[config.mk]
export PLATFORM = asap7
export DESIGN_NAME = priority_encoder_32x5_flat
export DESIGN_NICKNAME = d
export VERILOG_FILES = /design/src/rtl/priority_encoder_32x5_if.sv /design/src/rtl/priority_encoder_32x5.sv /design/src/flat_wrapper.sv
export SDC_FILE = /design/constraint.sdc
export NUM_CORES = 1
export LEC_CHECK = 0
export BUFFER_PORTS_ARGS = -buffer_cell BUFx2_ASAP7_75t_R
export CORE_ASPECT_RATIO = 1.25
export CORE_MARGIN = 1.2
export CORE_UTILIZATION = 35
export CORNER = BC
export CTS_CLUSTER_DIAMETER = 25
export DETAILED_ROUTE_END_ITERATION = 6
export PLACE_DENSITY = 0.53
export SLEW_MARGIN = 25
export SYNTH_ARGS = -nofsm -noshare
export SYNTH_HDL_FRONTEND = slang
export SYNTH_SLANG_ARGS = --single-unit
export TNS_END_PERCENT = 50
[constraint.sdc]
# times in ps, capacitances in fF
create_clock -name clk -period 560 [get_ports clk]
set_clock_uncertainty 15 [all_clocks]
set_input_delay 84 -clock clk [delete_from_list [all_inputs] [get_ports clk]]
set_output_delay 84 -clock clk [all_outputs]
set_load 1 [all_outputs]
[src/rtl/priority_encoder_32x5_if.sv]
// Request/beat bus for the 32-to-5 priority encoder: a vector goes in,
// one beat per set bit comes out in ascending index order.
interface priority_encoder_32x5_if;
   logic [31:0] in;
   logic        in_valid;
   logic        in_ready;
   logic [4:0]  out;
   logic        out_valid;
   logic        out_ready;
   logic        out_last;
   logic        none;

   modport master (
      output in, in_valid, out_ready,
      input  in_ready, out, out_valid, out_last, none
   );

   modport slave (
      input  in, in_valid, out_ready,
      output in_ready, out, out_valid, out_last, none
   );
endinterface

[src/rtl/priority_encoder_32x5.sv]
// Captures a 32-bit request vector and reports the index of every set bit,
// lowest first, one registered beat per cycle; an all-zero vector gives a single none beat.
module priority_encoder_32x5 (
   input  logic                   clk,
   input  logic                   reset,
   priority_encoder_32x5_if.slave bus
);
   typedef enum logic {IDLE, SCAN} state_t;

   state_t      state, state_next;
   logic [31:0] pending, pending_next, remaining;
   logic [4:0]  out_next;
   logic        out_valid_next, out_last_next, none_next, in_ready_next;
   logic        capture, beat;

   function automatic logic [4:0] lowest_index(input logic [31:0] v);
      lowest_index = 5'd0;
      for (int i = 31; i >= 0; i--)
         if (v[i]) lowest_index = 5'(i);
   endfunction

   function automatic logic single_bit(input logic [31:0] v);
      return (v != 32'd0) && ((v & (v - 32'd1)) == 32'd0);
   endfunction

   // in_ready is a register, so it is already 0 throughout SCAN and during reset
   assign capture   = bus.in_valid && bus.in_ready;
   assign beat      = bus.out_valid && bus.out_ready;
   assign remaining = pending & ~(32'd1 << bus.out);

   // NOTE: sequential state uses non-blocking (<=) so every register samples pre-edge values.
   always_ff @(posedge clk) begin
      if (reset) state <= IDLE;
      else       state <= state_next;
   end

   always_comb begin
      state_next = state;
      case (state)
         IDLE: if (capture)               state_next = SCAN;
         SCAN: if (beat && bus.out_last)  state_next = IDLE;
         default:                         state_next = IDLE;
      endcase
   end

   // NOTE: every output of this block gets a default first, so no latch is inferred.
   always_comb begin
      pending_next   = pending;
      out_next       = bus.out;
      out_valid_next = bus.out_valid;
      out_last_next  = bus.out_last;
      none_next      = bus.none;
      in_ready_next  = (state_next == IDLE);
      case (state)
         IDLE: begin
            if (capture) begin
               pending_next   = bus.in;
               out_next       = lowest_index(bus.in);
               out_valid_next = 1'b1;
               out_last_next  = single_bit(bus.in) || (bus.in == 32'd0);
               none_next      = (bus.in == 32'd0);
            end
         end
         SCAN: begin
            if (beat) begin
               pending_next = remaining;
               if (bus.out_last) begin
                  out_next       = 5'd0;
                  out_valid_next = 1'b0;
                  out_last_next  = 1'b0;
                  none_next      = 1'b0;
               end else begin
                  out_next      = lowest_index(remaining);
                  out_last_next = single_bit(remaining);
               end
            end
         end
         default: ;
      endcase
   end

   always_ff @(posedge clk) begin
      if (reset) begin
         pending       <= 32'd0;
         bus.out       <= 5'd0;
         bus.out_valid <= 1'b0;
         bus.out_last  <= 1'b0;
         bus.none      <= 1'b0;
         bus.in_ready  <= 1'b0;
      end else begin
         pending       <= pending_next;
         bus.out       <= out_next;
         bus.out_valid <= out_valid_next;
         bus.out_last  <= out_last_next;
         bus.none      <= none_next;
         bus.in_ready  <= in_ready_next;
      end
   end
endmodule
[src/flat_wrapper.sv]
// flat-port wrapper written by rule: the top's interface ports become plain ports
module priority_encoder_32x5_flat 
  (clk, reset, bus_in, bus_in_valid, bus_out_ready, bus_in_ready, bus_out, bus_out_valid, bus_out_last, bus_none);
  priority_encoder_32x5_if bus_i ();
  input  logic clk;
  input  logic reset;
  input wire logic [$bits(bus_i.in)-1:0] bus_in;
  input wire logic [$bits(bus_i.in_valid)-1:0] bus_in_valid;
  input wire logic [$bits(bus_i.out_ready)-1:0] bus_out_ready;
  output wire logic [$bits(bus_i.in_ready)-1:0] bus_in_ready;
  output wire logic [$bits(bus_i.out)-1:0] bus_out;
  output wire logic [$bits(bus_i.out_valid)-1:0] bus_out_valid;
  output wire logic [$bits(bus_i.out_last)-1:0] bus_out_last;
  output wire logic [$bits(bus_i.none)-1:0] bus_none;
  assign bus_i.in = bus_in;
  assign bus_i.in_valid = bus_in_valid;
  assign bus_i.out_ready = bus_out_ready;
  assign bus_in_ready = bus_i.in_ready;
  assign bus_out = bus_i.out;
  assign bus_out_valid = bus_i.out_valid;
  assign bus_out_last = bus_i.out_last;
  assign bus_none = bus_i.none;
  priority_encoder_32x5 u_core (.clk(clk), .reset(reset), .bus(bus_i));
endmodule
==> results of run 1 <==
through the flow:
stage	worst slack [ps]	area, µm²
after floorplan	240.2	59.25
after global placement	191.5	63.19
after detailed placement	192.3	63.19
after CTS	193.7	64.24
after global routing	185.7	64.24
final	191.8	64.24
flip-flops by register name, indices dropped and copies added (netlist names):
register,count
u_core.bus.out,5
u_core.bus.none,1
u_core.bus.out_last,1
u_core.bus.in_ready,1
u_core.bus.out_valid,1
u_core.pending,32
u_core.state,1
Yosys cell counts, drive strengths merged:
library cell  instances  area [µm²]
AND2                 25       2.304
AND3                 10      0.8748
AND4                 17       1.750
AND5                  4      0.4666
AO21                 60       5.278
AO211                 1      0.2333
AO22                  5      0.6561
AO221                 4      0.5832
AO31                  7       1.633
AO32                  7      0.8165
AO33                  1      0.1458
AOI21                 8      0.9331
AOI211               33       5.774
BUF                  28       2.449
DFFHQN               42       12.25
INV                  50       2.304
MAJ                   9       1.181
NAND2                44       3.849
NOR2                 16       1.458
NOR3                  1      0.1604
OA21                 22       2.245
OA211                47       5.482
OA22                  2      0.2916
OA31                  2      0.4374
OAI21                 3      0.3499
OR2                  24       2.100
OR3                  25       2.187
OR4                   7      0.7144
OR5                   3      0.3499
worst register-to-register path, stage delays in order (launching register included):
cell and delay [ps]:
DFFHQNx1 75, NOR2x2 38, AO21x2 31, AND2x2 21
AND4x2 33, AND4x1 45, AO32x1 27, AND5x1 30
AND5x1 28, OA211x2 20
report_power, final:
part           leakage [nW]  internal, mW  switching (mW)  total [mW]
sequential             6.84         0.126          0.0114       0.137
combinational          30.2        0.0778          0.0879       0.166
clock                 0.886        0.0464          0.0417      0.0882
total                  37.9         0.250           0.141       0.391
final timing paths:
kind	startpoint	end	slack, ps	depth (start not counted)
setup / recovery	u_core.bus.out[2]	u_core.bus.out_last	192	9
hold reg to reg	u_core.pending[23]	u_core.pending[23]	26	1
setup reg to reg	u_core.bus.out[2]	u_core.bus.out_last	192	9
hold / removal	u_core.pending[23]	u_core.pending[23]	26	1
cell type report:
cell class / instances / area share [%]
clock inverters: 1 / 0.1135
multi-input cells: 387 / 65.77
clock buffers: 7 / 1.521
repair buffers: 45 / 5.129
flip-flops and latches: 42 / 19.06
well taps: 106 / 4.812
inverters: 50 / 3.586
layer usage:
| metal | up-vias | part of all wire (%) | wire length [µm] | GRT usage, % |
|---|---|---|---|---|
| M1 | 1928 | - | - | - |
| M2 | 2807 | 38 | 627 | 18.04 |
| M3 | 297 | 53 | 876 | 18.84 |
| M4 | 31 | 7.2 | 120 | 1.656 |
| M5 | 0 | 2.0 | 33 | 1.654 |
| M6 | 0 | 0 | 0 | 0 |
| M7 | - | 0 | 0 | 0 |
kinds of logic after synthesis:
| logic type | share of synthesized area (%) |
|---|---|
| fa+ha+maj | 1.993 |
| simple gates | 27.36 |
| compound gates | 41.95 |
| buf+inv | 8.022 |
| flops | 20.67 |
==> impl_results.html, run 1 <==
<table>
<tr><th>Metric</th><th>Value</th></tr>
<tr><th colspan="2">CTS</th></tr>
<tr><td>Number of buffers on the longest clock path</td><td>2</td></tr>
<tr><td>Clock buffer count from CTS</td><td>5</td></tr>
<tr><td>Quantity of gates resized following cts</td><td>0</td></tr>
<tr><td>TritonCTS clock tree</td><td>done</td></tr>
<tr><td>H-Tree Level Count</td><td>2</td></tr>
<tr><td>Clk sink count</td><td>42</td></tr>
<tr><td>CTS clk-pin slew, worst paths</td><td>about 20 ps</td></tr>
<tr><td>Clock latency of the later-clocked register in the worst-skew pair</td><td>45 ps</td></tr>
<tr><td>Post-CTS setup buffer count</td><td>0</td></tr>
<tr><td>Post-CTS Hold Buffers</td><td>0</td></tr>
<tr><td>Clock Root Buffer</td><td>BUFx4</td></tr>
<tr><th colspan="2">Logic synthesis</th></tr>
<tr><td>Instance count of the mapped netlist</td><td>~510</td></tr>
<tr><td>Cell area after synthesis</td><td>59.25 µm²</td></tr>
<tr><td>Synth cell types</td><td>37</td></tr>
<tr><td>Average cell area after synthesis</td><td>between 0.1 and 0.15 µm²</td></tr>
<tr><td>Number of nets produced by synthesis</td><td>543</td></tr>
<tr><td>Synthesis warning total</td><td>1</td></tr>
<tr><td>Number of register bits inferred by synthesis</td><td>42</td></tr>
<tr><td>Sequential fraction of the synthesis area</td><td>around a fifth</td></tr>
<tr><th colspan="2">STA</th></tr>
<tr><td>Final Hold Fails</td><td>0</td></tr>
<tr><td>Worst Max-Slew Pin Slew</td><td>roughly 180 ps</td></tr>
<tr><td>Max transition margin</td><td>between 40% and 50%</td></tr>
<tr><td>Final worst path period share</td><td>about two thirds</td></tr>
<tr><td>Final hold slack</td><td>approximately 26 ps</td></tr>
<tr><td>Fmax achieved</td><td>2.716 GHz</td></tr>
<tr><td>Final TNS setup</td><td>0 ps</td></tr>
<tr><td>Tmin final</td><td>368.2 ps</td></tr>
<tr><td>Number of setup violations in the final report</td><td>0</td></tr>
<tr><td>Final Max Tran Viols</td><td>0</td></tr>
<tr><td>Unrepaired setup endpoints after global routing</td><td>no</td></tr>
<tr><th colspan="2">Floorplan</th></tr>
<tr><td>Die Y</td><td>16.95 µm</td></tr>
<tr><td>Effective utilization at floorplan</td><td>a little over a third</td></tr>
<tr><td>Number of top-level pins</td><td>between 40 and 50</td></tr>
<tr><td>Core Region</td><td>165.4 µm²</td></tr>
<tr><td>Die footprint</td><td>between 200 and 250 µm²</td></tr>
<tr><td>Horizontal die dimension</td><td>14.04 µm</td></tr>
<tr><td>Floorplan row count</td><td>53</td></tr>
<tr><th colspan="2">Routing</th></tr>
<tr><td>Routed wire length</td><td>~1700 µm</td></tr>
<tr><td>First-pass detailed-route iteration total</td><td>3</td></tr>
<tr><td>Vias per std cell</td><td>between 7 and 8</td></tr>
<tr><td>Starting DRC count in detailed routing</td><td>between 200 and 250</td></tr>
<tr><td>Number of nets with antenna violations after routing</td><td>0</td></tr>
<tr><td>Number of remaining DRC errors</td><td>0</td></tr>
<tr><td>Wire length per cell</td><td>approximately 2.6 µm</td></tr>
<tr><td>Via count</td><td>about 5,000</td></tr>
<tr><th colspan="2">Critical path</th></tr>
<tr><td>Slowest stage cell, crit path</td><td>DFFHQNx1</td></tr>
<tr><td>Worst path required time</td><td>about 580 ps</td></tr>
<tr><td>Slowest cell delay on critical path</td><td>around 75 ps</td></tr>
<tr><td>Arrival time of data at the critical path endpoint</td><td>between 300 and 400 ps</td></tr>
<tr><td>Kind of cell with the highest combined delay on the critical path</td><td>simple AND/OR/NAND/NOR gates</td></tr>
<tr><td>Worst setup EP type</td><td>flip-flop</td></tr>
<tr><td>Cell occurring most often along the worst timing path</td><td>AND5x1</td></tr>
<tr><td>Maximum net fanout on the critical path</td><td>12</td></tr>
<tr><td>Kind of start point of the critical path</td><td>flip-flop</td></tr>
<tr><td>Buffers and inverters on the worst path</td><td>0</td></tr>
<tr><td>Category of the most critical setup path</td><td>reg -&gt; reg</td></tr>
<tr><td>Cell-by-cell listing of the critical path</td><td>NOR2x2, AO21x2, AND2x2, AND4x2, AND4x1, AO32x1, AND5x1, AND5x1, OA211x2</td></tr>
<tr><th colspan="2">Pwr</th></tr>
<tr><td>Worst vdd ir</td><td>around 1.5 mV</td></tr>
<tr><td>Final Total Pwr</td><td>slightly below 0.4 mW</td></tr>
<tr><td>Power per cell area</td><td>between 6000 and 7000 nW/µm²</td></tr>
<tr><td>Static power due to leakage</td><td>around 38 nW</td></tr>
<tr><th colspan="2">Cells and area</th></tr>
<tr><td>Count of nets after finishing</td><td>roughly 570</td></tr>
<tr><td>Proportion of layout cells with a drive suffix above 1</td><td>between 30% and 40%</td></tr>
<tr><td>Antenna diodes</td><td>0</td></tr>
<tr><td>Multi-input gate area in the final layout</td><td>around 42 µm²</td></tr>
<tr><td>Register cell area after layout</td><td>roughly 12 µm²</td></tr>
<tr><td>Area added between synthesis and finish</td><td>8.416%</td></tr>
<tr><td>Most common cell after layout, fill and taps aside</td><td>AO21x1</td></tr>
<tr><td>Most frequent cells in the layout</td><td>AO21x1 (58), OA211x2 (47), INVx1 (45), NAND2x1 (44), BUFx2 (44)</td></tr>
<tr><td>Final core utilization</td><td>38.85%</td></tr>
<tr><td>Final std cells w/o fill</td><td>638</td></tr>
<tr><td>Layout filler cell count</td><td>900</td></tr>
<tr><th colspan="2">Place</th></tr>
<tr><td>Placed cell count</td><td>630</td></tr>
<tr><td>Number of buffers added on ports</td><td>44</td></tr>
<tr><td>Routability Congestion</td><td>approximately 0.60</td></tr>
<tr><td>Post-detail-place hpwl</td><td>about 1300 µm</td></tr>
<tr><th colspan="2">Worst hold path</th></tr>
<tr><td>Worst hold path type</td><td>reg -&gt; reg</td></tr>
<tr><th colspan="2">Status</th></tr>
<tr><td>Status</td><td>complete, no violations</td></tr>
<tr><th colspan="2">Flow run</th></tr>
<tr><td># Max-Cap Violations</td><td>0</td></tr>
<tr><th colspan="2">Global route</th></tr>
<tr><td>GRT Resource Usage Total</td><td>8.393%</td></tr>
<tr><td>Pin count of the biggest net entering global routing</td><td>65</td></tr>
<tr><td>Via count of the first global-routing pass</td><td>4,620</td></tr>
<tr><td>Global-route wire length before repair</td><td>roughly 2500 µm</td></tr>
<tr><td>Total global routing overflow</td><td>0</td></tr>
</table>
Power figures use the tool's default switching activity.
==> run 2: changes to the inputs <==
- ABC_AREA: default -> 1
- clock period: 560 -> 350 ps (I/O delays scaled with it)
==> run 2 against run 1 <==
Critical path depth rose by 3. Hold slack lost 4.9 ps. Fmax increased by 7.4%.
==> impl_results.html, run 2 <==
<table>
<tr><th>Metric</th><th>Value</th></tr>
<tr><th colspan="2">Cells and area</th></tr>
<tr><td>Area added between synthesis and finish</td><td>11.17%</td></tr>
<tr><td>Final std cells w/o fill</td><td>712 (+12%)</td></tr>
<tr><td>Final cell area excluding filler cells</td><td>66.03 µm² (+2.8%)</td></tr>
<tr><td>Count of nets after finishing</td><td>642 (+13%)</td></tr>
<tr><td>Final core utilization</td><td>39.93% (+1.1 points)</td></tr>
<tr><td>Layout filler cell count</td><td>908 (+0.89%)</td></tr>
<tr><td>Register containing the most flip-flops in the final layout</td><td>u_core.pending</td></tr>
<tr><td>Antenna diodes</td><td>0 (unchanged)</td></tr>
<tr><td>Top flop regs</td><td>u_core.pending x32, u_core.bus.out x5</td></tr>
<tr><td>Proportion of layout cells with a drive suffix above 1</td><td>24.42% (-14 points)</td></tr>
<tr><td>Most common cell after layout, fill and taps aside</td><td>AO21x1</td></tr>
<tr><td>Most frequent cells in the layout</td><td>AO21x1 (132), INVx1 (71), AOI21x1 (57), NOR2x1 (54), BUFx2 (44)</td></tr>
<tr><td>Flip-flop count of the largest register after layout</td><td>32 (unchanged)</td></tr>
<tr><th colspan="2">Floorplan</th></tr>
<tr><td>Horizontal die dimension</td><td>14.05 µm (about the same)</td></tr>
<tr><td>Core Region</td><td>165.4 µm² (unchanged)</td></tr>
<tr><td>Floorplan row count</td><td>53 (unchanged)</td></tr>
<tr><td>Effective utilization at floorplan</td><td>35.92% (+0.088 points)</td></tr>
<tr><td>Number of top-level pins</td><td>45 (unchanged)</td></tr>
<tr><td>Die Y</td><td>16.96 µm (+0.11%)</td></tr>
<tr><td>Die footprint</td><td>238.4 µm² (+0.21%)</td></tr>
<tr><th colspan="2">Logic synthesis</th></tr>
<tr><td>Synth cell types</td><td>39 (+5.4%)</td></tr>
<tr><td>Share of synthesized flip-flops with an asynchronous set or reset</td><td>0% (unchanged)</td></tr>
<tr><td>Synthesis warning total</td><td>1 (unchanged)</td></tr>
<tr><td>Cell area after synthesis</td><td>59.40 µm² (+0.25%)</td></tr>
<tr><td>Ys flop type</td><td>DFFHQNx1</td></tr>
<tr><td>Number of register bits inferred by synthesis</td><td>42 (unchanged)</td></tr>
<tr><td>Synth area leaders</td><td>DFFHQNx1 (21%), AO21x1 (19%), AOI21x1 (11%)</td></tr>
<tr><td>Share of the synthesized area in the top cell type</td><td>20.62% (-0.051 points)</td></tr>
<tr><td>Dominant cell by count in the synthesized netlist</td><td>AO21x1</td></tr>
<tr><td>Average cell area after synthesis</td><td>0.1055 µm² (-9.7%)</td></tr>
<tr><td>Number of nets produced by synthesis</td><td>599 (+10%)</td></tr>
<tr><td>Library cell occupying the most area in the post-synthesis netlist</td><td>DFFHQNx1</td></tr>
<tr><td>Instance count of the mapped netlist</td><td>563 (+11%)</td></tr>
<tr><td>Sequential fraction of the synthesis area</td><td>20.62% (-0.051 points)</td></tr>
<tr><td>Most frequent cells after synthesis</td><td>AO21x1 (132), INVx1 (72), AOI21x1 (57), NOR2x1 (54), DFFHQNx1 (42)</td></tr>
<tr><th colspan="2">Place</th></tr>
<tr><td>Worst Setup Slack post-DPL</td><td>3.003 ps (-189.3 ps)</td></tr>
<tr><td>Post-detail-place hpwl</td><td>1399 µm (+10%)</td></tr>
<tr><td>Placed cell count</td><td>704 (+12%)</td></tr>
<tr><td>Number of buffers added on ports</td><td>44 (unchanged)</td></tr>
<tr><td>Cell area reported after detailed placement</td><td>65.22 µm² (+3.2%)</td></tr>
<tr><td>Routability Congestion</td><td>0.5921 (-0.52%)</td></tr>
<tr><th colspan="2">Critical path</th></tr>
<tr><td>Reg2Reg Depth</td><td>12 (+3)</td></tr>
<tr><td>Worst path required time</td><td>369 ps (-213 ps)</td></tr>
<tr><td>Number of stages on the worst setup path</td><td>12 (+3)</td></tr>
<tr><td>Slowest cell delay on critical path</td><td>61 ps (-14 ps)</td></tr>
<tr><td>Register-to-register setup slack</td><td>7 ps (-185 ps)</td></tr>
<tr><td>Cell-by-cell listing of the critical path</td><td>BUFx3, OR4x1, INVx1, AO21x1, AND2x2, AND2x2, AND3x1, AND3x1, NOR2x1, OR4x1, OR5x1, AOI21x1</td></tr>
<tr><td>Slowest stage cell, crit path</td><td>DFFHQNx2</td></tr>
<tr><td>Buffers and inverters on the worst path</td><td>2 (+2)</td></tr>
<tr><td>Worst setup path endpoint</td><td>u_core.bus.out_last</td></tr>
<tr><td>Startpoint of the lowest-slack register-to-register path</td><td>u_core.bus.out[0]</td></tr>
<tr><td>Kind of start point of the critical path</td><td>flip-flop</td></tr>
<tr><td>Worst setup EP type</td><td>flip-flop</td></tr>
<tr><td>Reg-to-Reg End</td><td>u_core.bus.out_last</td></tr>
<tr><td>Kind of cell with the highest combined delay on the critical path</td><td>simple AND/OR/NAND/NOR gates</td></tr>
<tr><td>Worst setup path start</td><td>u_core.bus.out[0]</td></tr>
<tr><td>Arrival time of data at the critical path endpoint</td><td>362 ps (-28 ps)</td></tr>
<tr><td>Maximum net fanout on the critical path</td><td>9 (-3)</td></tr>
<tr><td>Category of the most critical setup path</td><td>reg -&gt; reg</td></tr>
<tr><th colspan="2">Pwr</th></tr>
<tr><td>Worst vdd ir</td><td>2.067 mV (+39%)</td></tr>
<tr><td>Static power due to leakage</td><td>38.84 nW (+2.5%)</td></tr>
<tr><td>Power per cell area</td><td>9683 nW/µm² (+59%)</td></tr>
<tr><td>Final Total Pwr</td><td>0.6394 mW (+63%)</td></tr>
<tr><th colspan="2">STA</th></tr>
<tr><td>Fin worst setup slack</td><td>7.265 ps (-184.6 ps)</td></tr>
<tr><td>Final Hold Fails</td><td>0 (unchanged)</td></tr>
<tr><td>Final TNS setup</td><td>0 ps (unchanged)</td></tr>
<tr><td>Worst Max-Slew Pin Slew</td><td>156.8 ps (-25.41 ps)</td></tr>
<tr><td>Unrepaired setup endpoints after global routing</td><td>no</td></tr>
<tr><td>Final hold slack</td><td>20.70 ps (-4.923 ps)</td></tr>
<tr><td>Fmax achieved</td><td>2.918 GHz (+7.4%)</td></tr>
<tr><td>Final worst path period share</td><td>97.92% (+32 points)</td></tr>
<tr><td>Final Max Tran Viols</td><td>0 (unchanged)</td></tr>
<tr><td>Number of setup violations in the final report</td><td>0 (unchanged)</td></tr>
<tr><td>Max transition margin</td><td>51.01% (+7.9 points)</td></tr>
<tr><td>Tmin final</td><td>342.7 ps (-25.44 ps)</td></tr>
<tr><th colspan="2">Global route</th></tr>
<tr><td>Pin count of the biggest net entering global routing</td><td>62 (-4.6%)</td></tr>
<tr><td>Via count of the first global-routing pass</td><td>4,778 (+3.4%)</td></tr>
<tr><td>GRT Resource Usage Total</td><td>8.516% (+0.12 points)</td></tr>
<tr><td>Total global routing overflow</td><td>0 (unchanged)</td></tr>
<tr><td>Global-route wire length before repair</td><td>2529 µm (+0.68%)</td></tr>
<tr><th colspan="2">CTS</th></tr>
<tr><td>Clk sink count</td><td>42 (unchanged)</td></tr>
<tr><td>TritonCTS clock tree</td><td>done</td></tr>
<tr><td>CTS clk-pin slew, worst paths</td><td>20 ps (about the same)</td></tr>
<tr><td>Clock Root Buffer</td><td>BUFx4</td></tr>
<tr><td>Number of buffers on the longest clock path</td><td>2 (unchanged)</td></tr>
<tr><td>H-Tree Level Count</td><td>2 (unchanged)</td></tr>
<tr><td>Clock buffer count from CTS</td><td>5 (unchanged)</td></tr>
<tr><td>Clock latency of the later-clocked register in the worst-skew pair</td><td>44 ps (about the same)</td></tr>
<tr><th colspan="2">Flow run</th></tr>
<tr><td># Max-Cap Violations</td><td>0 (unchanged)</td></tr>
<tr><th colspan="2">Worst hold path</th></tr>
<tr><td>Worst hold path type</td><td>in -&gt; reg</td></tr>
<tr><th colspan="2">Status</th></tr>
<tr><td>Status</td><td>complete, no violations</td></tr>
<tr><th colspan="2">Routing</th></tr>
<tr><td>Wire length per cell</td><td>2.347 µm (-9.7%)</td></tr>
<tr><td>Routed wire length</td><td>1671 µm (+0.78%)</td></tr>
<tr><td>First-pass detailed-route iteration total</td><td>4 (+1)</td></tr>
<tr><td>Number of nets with antenna violations after routing</td><td>0 (unchanged)</td></tr>
<tr><td>Via count</td><td>5,095 (+0.63%)</td></tr>
<tr><td>Starting DRC count in detailed routing</td><td>72 (-65%)</td></tr>
<tr><td>Number of remaining DRC errors</td><td>0 (unchanged)</td></tr>
<tr><td>Vias per std cell</td><td>7.156 (-9.8%)</td></tr>
</table>
==> run 2: cell types whose count changed after synthesis, sizes merged, moves of 24 or more <==
cell    before  now
AO21        60  135
AOI21        8   57
AOI211      33    1
INV         50   77
NOR2        16   57
OA211       47    5
OR3         25    1
==> run 2: worst min path at each step <==
stage | startpoint | end | slack [ps] | depth (start not counted)
after global routing | bus_in[8] | u_core.pending[8] | 21 | 4
after floorplan | u_core.pending[24] | u_core.pending[24] | 29 | 2
after CTS | bus_in[8] | u_core.pending[8] | 20 | 4
after detailed placement | u_core.pending[11] | u_core.pending[11] | 30 | 2
final | bus_in[8] | u_core.pending[8] | 21 | 4
after global placement | u_core.pending[7] | u_core.pending[7] | 30 | 2
==> run 2: cell type report <==
type / count / area (µm²) / area share (%)
Clock buffer: 6 / 0.6269 / 0.9494
Tap cell: 106 / 3.091 / 4.681
Sequential cell: 42 / 12.28 / 18.59
Timing Repair Buffer: 62 / 4.899 / 7.419
Multi-Input combinational cell: 418 / 41.48 / 62.82
Clock inverter: 1 / 0.07290 / 0.1104
Inverter: 77 / 3.587 / 5.432
==> run 2: layer usage <==
layer	up-vias	global-route usage, %	routed length [µm]
M2	2781	17.62	606
M5	0	2.980	71
M3	247	19.29	885
M1	2025	-	-
M7	-	0	0
M6	0	0	0
M4	42	1.054	107
==> run 2: report_power, final <==
group          total [mW]  leakage [nW]  internal, mW  switching (mW)
clock               0.107         0.516        0.0429          0.0641
combinational       0.317          31.4         0.139           0.178
sequential          0.215          6.92         0.203          0.0125
==> run 2: kinds of logic (layout without fill, tap and decap cells) <==
kind of cell | count (synthesis) | after routing | share of synthesized area, %
compound gates | 246 | 246 | 42.27
simple gates | 170 | 170 | 27.12
buf+inv | 103 | 146 | 9.548
flops | 42 | 42 | 20.62
fa+ha+maj | 2 | 2 | 0.4418
==> run 2: what timing repair did <==
item	in CTS	in global routing
gates resized for setup	0	2
hold buffers	0	0
setup buffers	0	1
setup endpoints to repair	0	1
==> run 2: worst register-to-register path, stage delays in order (launching register included) <==
cell and delay (ps):
DFFHQNx2 61, BUFx3 25, OR4x1 28, INVx1 13, AO21x1 23, AND2x2 22, AND2x2 20, AND3x1 25
AND3x1 25, NOR2x1 9, OR4x1 25, OR5x1 34, AOI21x1 10
